**src/rtl/aes_core_dispatch.sv**
```systemverilog
// rtl/aes_core_dispatch.sv - round-robin dispatcher feeding NUM_CORES AES cores, reordering results to input order
module aes_core_dispatch #(
    parameter int NUM_CORES = 4
) (
    input  logic                   CLK_I,
    input  logic                   RESET_I,
    input  logic                   CE_I,
    input  logic [7:0]             IN_DATA_I,
    input  logic                   IN_VALID_I,
    output logic                   IN_READY_O,
    output logic [7:0]             OUT_DATA_O,
    output logic                   OUT_VALID_O,
    output logic [8*NUM_CORES-1:0] CORE_DATA_O,
    output logic [NUM_CORES-1:0]   CORE_VALID_O,
    input  logic [NUM_CORES-1:0]   CORE_READY_I,
    input  logic [8*NUM_CORES-1:0] CORE_DATA_I,
    input  logic [NUM_CORES-1:0]   CORE_VALID_I,
    output logic                   ERR_O
);

    localparam int PW = $clog2(NUM_CORES);

    localparam logic [0:0] IN_IDLE  = 1'b0;
    localparam logic [0:0] IN_FEED  = 1'b1;
    localparam logic [0:0] OUT_IDLE = 1'b0;
    localparam logic [0:0] OUT_SEND = 1'b1;

    logic [0:0]             r_in_state;
    logic [3:0]             r_in_cnt;
    logic [PW-1:0]          r_wr_ptr;
    logic                   r_alive;
    logic [8*NUM_CORES-1:0] r_core_data;
    logic [NUM_CORES-1:0]   r_core_valid;

    logic [0:0]             r_out_state;
    logic [3:0]             r_out_cnt;
    logic [PW-1:0]          r_rd_ptr;
    logic [7:0]             r_out_data;
    logic                   r_out_valid;

    logic [NUM_CORES-1:0]   r_busy;
    logic [NUM_CORES-1:0]   r_full;
    logic [3:0]             r_cap_cnt [NUM_CORES];
    logic [7:0]             r_buf     [NUM_CORES][16];
    logic                   r_err;

    logic                   w_accept;
    logic                   w_feed_byte;
    logic                   w_feed_done;
    logic                   w_fwd;
    logic                   w_release;
    logic [NUM_CORES-1:0]   w_wr_onehot;
    logic [NUM_CORES-1:0]   w_cap_ok;
    logic [NUM_CORES-1:0]   w_cap_bad;

    // r_alive keeps IN_READY_O low while reset is asserted even if cores report ready
    assign IN_READY_O  = r_alive & CORE_READY_I[r_wr_ptr] & ~r_busy[r_wr_ptr]
                       & (r_in_state == IN_IDLE);
    assign w_accept    = CE_I & IN_VALID_I & IN_READY_O;
    assign w_feed_byte = CE_I & IN_VALID_I & (r_in_state == IN_FEED);
    assign w_feed_done = w_feed_byte & (r_in_cnt == 4'd15);
    assign w_fwd       = w_accept | w_feed_byte;
    assign w_release   = CE_I & (r_out_state == OUT_SEND) & (r_out_cnt == 4'd15);
    assign w_wr_onehot = {{(NUM_CORES-1){1'b0}}, 1'b1} << r_wr_ptr;

    genvar g;
    generate
        for (g = 0; g < NUM_CORES; g++) begin : g_cap
            assign w_cap_ok[g]  = CE_I & CORE_VALID_I[g] & r_busy[g] & ~r_full[g];
            assign w_cap_bad[g] = CE_I & CORE_VALID_I[g] & ~(r_busy[g] & ~r_full[g]);
        end
    endgenerate

    always_ff @(posedge CLK_I or negedge RESET_I) begin
        if (!RESET_I) begin
            r_in_state   <= IN_IDLE;
            r_in_cnt     <= 4'd0;
            r_wr_ptr     <= '0;
            r_alive      <= 1'b0;
            r_core_data  <= '0;
            r_core_valid <= '0;
        end else if (CE_I) begin
            r_alive      <= 1'b1;
            r_core_valid <= w_fwd ? w_wr_onehot : '0;
            for (int k = 0; k < NUM_CORES; k++) begin
                if (w_fwd && (r_wr_ptr == PW'(k))) begin
                    r_core_data[8*k +: 8] <= IN_DATA_I;
                end
            end
            case (r_in_state)
                IN_IDLE: begin
                    if (w_accept) begin
                        r_in_state <= IN_FEED;
                        r_in_cnt   <= 4'd1;
                    end
                end
                default: begin
                    if (w_feed_byte) begin
                        r_in_cnt <= r_in_cnt + 4'd1;
                    end
                    if (w_feed_done) begin
                        r_in_state <= IN_IDLE;
                        r_wr_ptr   <= r_wr_ptr + PW'(1);
                    end
                end
            endcase
        end
    end

    // accept requires ~busy, so a release and a dispatch never hit the same core in one cycle
    always_ff @(posedge CLK_I or negedge RESET_I) begin
        if (!RESET_I) begin
            r_busy <= '0;
            r_full <= '0;
            r_err  <= 1'b0;
            for (int k = 0; k < NUM_CORES; k++) begin
                r_cap_cnt[k] <= 4'd0;
            end
        end else if (CE_I) begin
            for (int k = 0; k < NUM_CORES; k++) begin
                if (w_cap_ok[k]) begin
                    r_cap_cnt[k] <= r_cap_cnt[k] + 4'd1;
                    if (r_cap_cnt[k] == 4'd15) begin
                        r_full[k] <= 1'b1;
                    end
                end
                if (w_cap_bad[k]) begin
                    r_err <= 1'b1;
                end
                if (w_release && (r_rd_ptr == PW'(k))) begin
                    r_busy[k] <= 1'b0;
                    r_full[k] <= 1'b0;
                end
                if (w_accept && (r_wr_ptr == PW'(k))) begin
                    r_busy[k] <= 1'b1;
                end
            end
        end
    end

    always_ff @(posedge CLK_I) begin
        for (int k = 0; k < NUM_CORES; k++) begin
            if (w_cap_ok[k]) begin
                r_buf[k][r_cap_cnt[k]] <= CORE_DATA_I[8*k +: 8];
            end
        end
    end

    // byte 16 and the release share an edge, so a waiting full buffer follows with no gap
    always_ff @(posedge CLK_I or negedge RESET_I) begin
        if (!RESET_I) begin
            r_out_state <= OUT_IDLE;
            r_out_cnt   <= 4'd0;
            r_rd_ptr    <= '0;
            r_out_data  <= 8'h00;
            r_out_valid <= 1'b0;
        end else if (CE_I) begin
            case (r_out_state)
                OUT_IDLE: begin
                    if (r_full[r_rd_ptr]) begin
                        r_out_state <= OUT_SEND;
                        r_out_data  <= r_buf[r_rd_ptr][r_out_cnt];
                        r_out_valid <= 1'b1;
                        r_out_cnt   <= r_out_cnt + 4'd1;
                    end else begin
                        r_out_valid <= 1'b0;
                    end
                end
                default: begin
                    r_out_data  <= r_buf[r_rd_ptr][r_out_cnt];
                    r_out_valid <= 1'b1;
                    r_out_cnt   <= r_out_cnt + 4'd1;
                    if (r_out_cnt == 4'd15) begin
                        r_out_state <= OUT_IDLE;
                        r_rd_ptr    <= r_rd_ptr + PW'(1);
                    end
                end
            endcase
        end
    end

    assign CORE_DATA_O  = r_core_data;
    assign CORE_VALID_O = r_core_valid;
    assign OUT_DATA_O   = r_out_data;
    assign OUT_VALID_O  = r_out_valid;
    assign ERR_O        = r_err;

endmodule
```
**config.mk**
```make
export PLATFORM = ihp-sg13g2
export DESIGN_NAME = aes_core_dispatch
export DESIGN_NICKNAME = d
export VERILOG_FILES = /design/src/rtl/aes_core_dispatch.sv
export SDC_FILE = /design/constraint.sdc
export NUM_CORES = 1
export LEC_CHECK = 0
export ABC_AREA = 0
export BUFFER_PORTS_ARGS = -buffer_cell sg13g2_buf_2
export CORE_MARGIN = 17
export CORE_UTILIZATION = 40
export DETAILED_ROUTE_END_ITERATION = 10
export PLACE_DENSITY = 0.57
export SLEW_MARGIN = 20
export SYNTH_ARGS = -nofsm -noshare
export SYNTH_HDL_FRONTEND = slang
export SYNTH_SLANG_ARGS = --single-unit
```
**constraint.sdc**
```tcl
create_clock -name CLK_I -period 2.62 [get_ports CLK_I]
set_input_delay 0.131 -clock CLK_I [delete_from_list [all_inputs] [get_ports CLK_I]]
set_output_delay 0.131 -clock CLK_I [all_outputs]
set_load 0.05 [all_outputs]
```
==> metrics.yaml, run 1 <==
insertion_delay_ns: 0.34
ff2ff_setup_slack_ns: 0.49
max_clock_freq_ghz: 0.4702
yosys.cell_types.count: 38
switching_power_mw: 6.189
cap_violations: 0
violations: "fanout limit"
setup_violations: 0
power.density_mw_per_mm2: 463.5
die_y_um: 393.4
finalCritPeriodShare_pct: 81.18
final-max-slew-violation-count: 0
root_buffer: "buf_16"
start_util_pct: 40.50
peakVddDrop_uv: 11800
tightest_slew_ns: 0.7000
path_clk_slew_ns: 0.03
core-area_mm2: 0.1276
finalNonFillerCells: 2733
ys_seq_elements: 597
nWellTaps: 0
cts_sinks: 597
grt.overflow.total: 0
grt_max_degree: 17
hold_path.class: "input port to register"
drt_wl_total_um: 123900
startpoint_type: "register"
via_per_inst: 6.383
whs_path_depth: 4
num_vias: 17444
areaGrowthSynthToFinish_pct: 15.66
hold_viol_final: 0
layout_commonest_cell: "mux2_1"
cts_tree: "done"
antenna_left: 0
numPortBuffers: 98
gr-usage-all-layers_pct: 10.35
drc_errors: 0
crit_type: "register to register"
pin_count: 99
std_cell_rows: 94
dp_hpwl_um: 93750
drt_iter0_markers: 831
p_comb_share_pct: 20.7
grt_setup_unrepaired: "false"
slew-limit-headroom_pct: 72.08
grt_pass1_wl_um: 172600
n_antenna_cell: 0
drive_above_1_share_pct: 8.965
yosys_warnings: 1
path_max_fanout: 8
syn_inst: 2016
fin_skew_ns: 0.006989
fin_crit_ns: 2.127
syn-cell-area_mm2: 0.05167
critical_path.endpoint_type: "register"
power_mw: 27.70
switching_share_pct: 22.34
clkPwrFrac_pct: 29.7
cts_setup_buffers: 0
ys_seq_area_share_pct: 56.60
die_x_um: 393.4
status: "finished, violations left"
grt_pass1_vias: 18927
internal_power_mw: 21.51
dp_cells: 2601
layout_common_cells: "623 x mux2_1, 597 x dfrbpq_1, 512 x tiehi, 192 x buf_1, 109 x buf_2"
cts_buffers: 92
antenna_found_initial: 1
drv_fanout: 1
setup_tns_ns: 0
seqPwrFrac_pct: 49.6
r2r_cells: 8
whs_ns: 0.07889
dr.pass1.iters: 5
power.leakage_nw: 4636
gp_congestion: 0.4784
crit_arrival_ns: 2.35
crit_required_ns: 2.84
dieArea_mm2: 0.1548
h-tree-depth: 4
synth_ff_type: "dfrbpq_1"
post_drt_wl_per_cell_um: 45.35
clockBufferDepth: 3
layout.nets: 2781
avgSynthCellArea_um2: 25.63
-- power groups by stage --
stage,Clock (mW),Sequential (mW),Combinational [mW]
4_1_cts,8.25,13.7,5.71
6_report,8.23,13.7,5.73
5_1_grt,8.58,13.8,6.03
3_3_place_gp,0,13.8,5.65
3_5_place_dp,0,13.8,5.67
2_1_floorplan,0,14.1,4.15
-- final cells by class --
| cell class | count | area, um^2 |
|---|---|---|
| timing repair buffer | 339 | 3005 |
| sequential | 597 | 29250 |
| inverter | 13 | 78.02 |
| fill | 6987 | 67810 |
| multi-input combinational | 1174 | 19300 |
| tie | 512 | 3716 |
| clock buffer | 98 | 4424 |
-- timing repair --
action,in CTS,in global routing
endpoints found under the hold margin,74,0
hold buffers,34,0
resized for setup,0,0
-- state kept, by name (all words and copies together), names as in the netlist --
signal and count:
CORE_DATA_O 32, OUT_VALID_O 1, r_busy 4, r_out_cnt 4, r_full 4, CORE_VALID_O 4, r_in_state 1, r_out_state 1
r_cap_cnt 16, r_in_cnt 4, r_rd_ptr 2, r_buf 512, r_alive 1, ERR_O 1, OUT_DATA_O 8, r_wr_ptr 2
-- stage by stage --
step	utilization [%]	instance area [um^2]	worst slack (ns)
after floorplan	-	55380	1.294
after global placement	42.94	54790	0.4916
after detailed placement	42.94	54790	0.4732
after CTS	46.85	59760	0.4457
after global routing	46.85	59760	0.3620
final	46.85	59760	0.4931
-- routing by layer --
layer | vias to the layer above | share of wire [%] | global-route usage [%] | wire length (um)
Metal5 | - | 0.0056 | 0 | 7
Metal4 | 2 | 1.7 | 0.1731 | 2093
Metal3 | 254 | 49 | 18.44 | 60570
Metal2 | 8507 | 49 | 23.16 | 61250
Metal1 | 8681 | - | - | -
-- worst paths after layout --
check	to	startpoint
max	OUT_DATA_O[3]	r_rd_ptr[0]
min	r_cap_cnt[12]	CORE_VALID_I[0]
max reg2reg	OUT_DATA_O[3]	r_rd_ptr[0]
min reg2reg	ERR_O	ERR_O
max in group asynchronous	CORE_DATA_O[5]	RESET_I
min in group asynchronous	r_out_cnt[3]	RESET_I
-- critical path, stage by stage (launching register included) --
cell and delay [ns]:
dfrbpq_1 0.25, buf_4 0.18, buf_1 0.23, buf_1 0.34, mux4_1 0.28, a22oi_1 0.08
and2_1 0.13, a221oi_1 0.33, or3_1 0.18
-- cells in the mapped netlist, types with 37 or more instances --
| library cell | number | area, um^2 |
|---|---|---|
| nand3_1 | 37 | 335.7 |
| buf_4 | 72 | 1045 |
| a21oi_1 | 37 | 335.7 |
| nand2_1 | 76 | 551.6 |
| nor2b_1 | 40 | 362.9 |
| o21ai_1 | 42 | 381.0 |
| mux4_1 | 93 | 3544 |
| dfrbpq_1 | 597 | 29250 |
| nor2_1 | 37 | 268.5 |
| buf_8 | 42 | 990.7 |
| mux2_1 | 623 | 11300 |
| buf_1 | 90 | 653.2 |
-- cells by family after synthesis --
kind of cell,Yosys count,share of synthesized area [%]
other,1,0.01405
muxes,716,28.73
buffers and inverters,244,6.040
AOI/OAI and AO/OA,117,2.359
xor gates and xnor gates,24,0.6742
and+or+nand+nor,317,5.576
DFF,597,56.60
No activity file was read; power rests on OpenSTA's default activity.
==> run 2: changes to the inputs <==
Settings changed: PLACE_DENSITY 0.57 to 0.6.
Clock period 2.62 ns to 1.7 ns, I/O delays scaled along.
==> run 2 against run 1 <==
The run still ends with fanout limit unresolved. Fmax up 28%. Sequential share of layout area shrank 1.4 points. Sequential power rose by 54%. Power up 58%. Critical path type unchanged. Via count rose by 3.6%.
==> metrics.yaml, run 2 (same netlist as run 1, synthesis figures left out) <==
layout.nets: 2879
grt_setup_unrepaired: "false"
die_y_um: 393.4
crit_required_ns: 1.92
cap_violations: 0
layout_common_cells: "622 x mux2_1, 595 x dfrbpq_1, 512 x tiehi, 196 x buf_2, 156 x buf_1"
p_comb_share_pct: 22.6
clkPwrFrac_pct: 29.1
clockBufferDepth: 3
dp_hpwl_um: 95180
setup_tns_ns: 0
antenna_found_initial: 0
core-area_mm2: 0.1276
final-max-slew-violation-count: 0
cts_sinks: 597
cts_buffers: 92
insertion_delay_ns: 0.36
crit_type: "register to register"
num_vias: 18070
drive_above_1_share_pct: 13.92
ff2ff_setup_slack_ns: 0.04
drt_iter0_markers: 991
slew-limit-headroom_pct: 82.34
path_max_fanout: 7
seqPwrFrac_pct: 48.4
violations: "fanout limit"
via_per_inst: 6.383
peakVddDrop_uv: 11830
fill_cells: 6878
antenna_left: 0
utilization_pct: 48.21
drc_errors: 0
dpl_worst_slack_ns: -0.3210
power.density_mw_per_mm2: 710.4
grt.overflow.total: 0
hold_viol_final: 0
fin_crit_ns: 1.664
switching_power_mw: 9.594
setup_violations: 0
drt_wl_total_um: 124700
gr-usage-all-layers_pct: 10.37
max_clock_freq_ghz: 0.6011
power.leakage_nw: 4564
status: "finished, violations left"
whs_ns: 0.06912
nWellTaps: 0
largest_reg_flops: 512
n_antenna_cell: 0
die_x_um: 393.4
start_util_pct: 40.50
pin_count: 99
crit_arrival_ns: 1.89
fin_skew_ns: 0.02840
h-tree-depth: 4
finalWorstSetupSlack_ns: 0.03633
post_drt_wl_per_cell_um: 44.03
grt_pass1_vias: 19347
postPlaceCellArea_mm2: 0.05615
switching_share_pct: 21.96
cts_tree: "done"
grt_pass1_wl_um: 174000
grt_max_degree: 17
finalCritPeriodShare_pct: 97.86
dr.pass1.iters: 4
root_buffer: "buf_16"
internal_power_mw: 34.09
design_area_mm2: 0.06150
critical_path.endpoint_type: "register"
path_clk_slew_ns: 0.02
tightest_slew_ns: 0.4428
drv_fanout: 1
gp_congestion: 0.4962
areaGrowthSynthToFinish_pct: 19.03
startpoint_type: "register"
numPortBuffers: 98
dieArea_mm2: 0.1548
hold_path.class: "input port to register"
std_cell_rows: 94
layout_commonest_cell: "mux2_1"
==> run 2: final timing paths <==
check,start,endpoint,cells past startpoint
worst min-delay path,CORE_VALID_I[0],r_cap_cnt[12],4
max in group asynchronous,RESET_I,OUT_DATA_O[3],4
worst max register to register,r_out_cnt[0],OUT_DATA_O[3],7
worst min register to register,r_cap_cnt[14],r_cap_cnt[14],1
worst max-delay path,r_out_cnt[0],OUT_DATA_O[3],7
min in group asynchronous,RESET_I,r_wr_ptr[0],2
==> run 2: layout make-up <==
class / count / area [um^2] / share of cell area [%]
flip-flops and latches: 597 / 29250 / 47.56
multi-input cells: 1174 / 19360 / 31.48
repair buffers: 437 / 4672 / 7.596
clock buffers: 98 / 4424 / 7.192
tie cells: 512 / 3716 / 6.042
inverters: 13 / 79.83 / 0.1298
==> run 2: power by group through the flow <==
stage	clock (mW)	combinational, mW	sequential (mW)
floorplan	0	6.39	21.7
finish	12.7	9.86	21.1
global route	13.2	10.3	21.2
CTS	12.7	9.59	21.1
detailed placement	0	9.40	21.3
global placement	0	9.38	21.2
==> run 2: stage by stage <==
stage	total power [mW]	instances
after floorplan	28.13	2527
after global placement	30.62	2694
after detailed placement	30.69	2695
after CTS	43.46	2828
after global routing	44.77	2831
final	43.69	2831
==> run 2: critical path, stage by stage, from the launching register on <==
cell and delay (ns):
dfrbpq_1 0.21, buf_1 0.19, and2_2 0.23, buf_1 0.20, a22oi_1 0.11, and2_2 0.12, a221oi_1 0.32, or3_1 0.15
==> run 2: metal layers <==
layer	GRT usage (%)	routed length [um]
Metal3	17.22	57040
Metal5	0.1453	471
Metal4	0.3922	3845
Metal2	24.36	63290
==> run 2: repair_timing <==
item                       CTS  global route
hold endpoints to repair    78             1
setup buffers                3             1
resized for setup           15            34
setup endpoints to repair    5             8
hold buffers                33             2
pin swaps                    5             9
==> run 3: changes to the inputs <==
Settings changed: MAX_ROUTING_LAYER from default to Metal4.
==> run 3 against run 2 <==
The run still ends with fanout limit unresolved. Clock-buffer cell count unchanged. Core utilization decreased by 0.11 points. Cell count about the same. First-iteration DRC count increased by 0.30%. Cell area decreased by 0.22%. Wire length about the same. Power decreased by 0.27%. Fmax decreased by 1.0%. Combinational power decreased by 1%. Sequential power about the same. Largest power group unchanged.
==> metrics.yaml, run 3 (same netlist as run 1, synthesis figures left out) <==
gp_congestion: 0.6171
std_cell_rows: 94
crit_arrival_ns: 1.91
core-area_mm2: 0.1276
dp_hpwl_um: 95180
layout.nets: 2880
root_buffer: "buf_16"
grt_pass1_vias: 19499
worst_r2r_startpoint: "r_rd_ptr[0]"
fill_cells: 6892
crit_type: "register to register"
path_clk_slew_ns: 0.02
layout_common_cells: "622 x mux2_1, 595 x dfrbpq_1, 512 x tiehi, 194 x buf_2, 163 x buf_1"
grt_max_degree: 17
finalWorstSetupSlack_ns: 0.01925
die_y_um: 393.4
antenna_left: 0
power.density_mw_per_mm2: 710.1
layout_commonest_cell: "mux2_1"
fin_skew_ns: 0.01250
grt.overflow.total: 0
pin_count: 99
hold_viol_final: 0
areaGrowthSynthToFinish_pct: 18.77
grt_setup_unrepaired: "true"
dr.pass1.iters: 4
hold_path.class: "input port to register"
drc_errors: 0
drive_above_1_share_pct: 13.56
cts_sinks: 597
drt_iter0_markers: 994
top_layer: "Metal4"
wl_metal3_um: 57440
crit_required_ns: 1.93
violations: "fanout limit"
min_to: "r_cap_cnt[12]"
wl_metal4_um: 3205
power.leakage_nw: 4569
drv_fanout: 1
nWellTaps: 0
n_antenna_cell: 0
reg2reg_to: "OUT_DATA_O[5]"
whs_path_depth: 4
cts_buffers: 92
r2r_cells: 11
cap_violations: 0
power_mw: 43.57
antenna_found_initial: 0
drt_wl_total_um: 124600
via_per_inst: 6.375
startpoint_type: "register"
h-tree-depth: 4
start_util_pct: 40.50
largest_reg_flops: 512
numPortBuffers: 98
clockBufferDepth: 3
status: "finished, violations left"
num_vias: 18054
max_clock_freq_ghz: 0.5950
dieArea_mm2: 0.1548
final-max-slew-violation-count: 0
critical_path.endpoint_type: "register"
path_max_fanout: 8
die_x_um: 393.4
insertion_delay_ns: 0.35
grt_pass1_wl_um: 174700
tightest_slew_ns: 0.4880
fin_crit_ns: 1.681
wl_metal2_um: 63940
gr-usage-all-layers_pct: 14.30
setup_violations: 0
finalCritPeriodShare_pct: 98.87
cts_tree: "done"
ff2ff_setup_slack_ns: 0.02
post_drt_wl_per_cell_um: 43.99
hp-start: "CORE_VALID_I[0]"
peakVddDrop_uv: 11620
dpl_worst_slack_ns: -0.3210
slew-limit-headroom_pct: 80.54
==> run 3: changes by cell type in the layout (fill, tap and decap cells not counted), sizes merged <==
cell and change:
dlygate4sd3 -1, buf +2
==> run 3: worst max-delay path, cell delays in order (launching register included) <==
cell	delay [ns]
dfrbpq_2	0.20
buf_16	0.08
buf_8	0.07
buf_16	0.07
buf_16	0.07
buf_2	0.08
mux2_1	0.17
nand3b_1	0.05
nand3_1	0.21
a221oi_1	0.28
nor3_2	0.11
or3_1	0.16
==> run 3: per-layer routing <==
layer   vias up  global-route usage (%)
Metal5        -                       -
Metal4        0                  0.2813
Metal3      362                   17.30
Metal2     8821                   24.57
Metal1     8871                       -
==> run 3: power breakdown <==
group | total [mW] | switching, mW | internal, mW
combinational | 9.74 | 4.67 | 5.08
clock | 12.7 | 4.36 | 8.33
sequential | 21.1 | 0.541 | 20.6
total | 43.6 | 9.57 | 34.0
==> run 3: layout make-up <==
type	count	area, um^2	area share, %
inverters	13	78.02	0.1271
tie cells	512	3716	6.055
flip-flops and latches	597	29250	47.66
repair buffers	438	4570	7.448
multi-input cells	1174	19330	31.50
clock buffers	98	4424	7.208
==> run 3: worst max-delay path by stage <==
stage                startpoint       endpoint
floorplan           r_wr_ptr[1]      r_busy[0]
global placement    r_rd_ptr[0]  OUT_DATA_O[3]
detailed placement  r_rd_ptr[0]  OUT_DATA_O[3]
CTS                 r_rd_ptr[0]  OUT_DATA_O[3]
global route        r_rd_ptr[0]  OUT_DATA_O[3]
finish              r_rd_ptr[0]  OUT_DATA_O[5]
==> run 3: through the flow <==
stage | instances | cell area (um^2) | utilization (%) | hold slack (ns) | TNS [ns]
6_report | 2832 | 61370 | 48.10 | 0.05594 | 0
5_1_grt | 2832 | 61370 | 48.10 | 0.03906 | -0.04411
4_1_cts | 2828 | 61240 | 48.00 | 0.01717 | 0
3_5_place_dp | 2695 | 56150 | 44.01 | 0.2769 | -0.8311
3_3_place_gp | 2694 | 56140 | 44.01 | 0.2716 | -0.1739
2_1_floorplan | 2527 | 55380 | - | 0.1820 | 0
==> run 3: timing repair <==
action / 4_1_cts / 5_1_grt
gates resized for setup: 15 / 17
setup buffers: 3 / 3
setup endpoints to repair: 5 / 7
pin swaps: 5 / 8
endpoints found under the hold margin: 78 / 1
hold buffers: 33 / 1
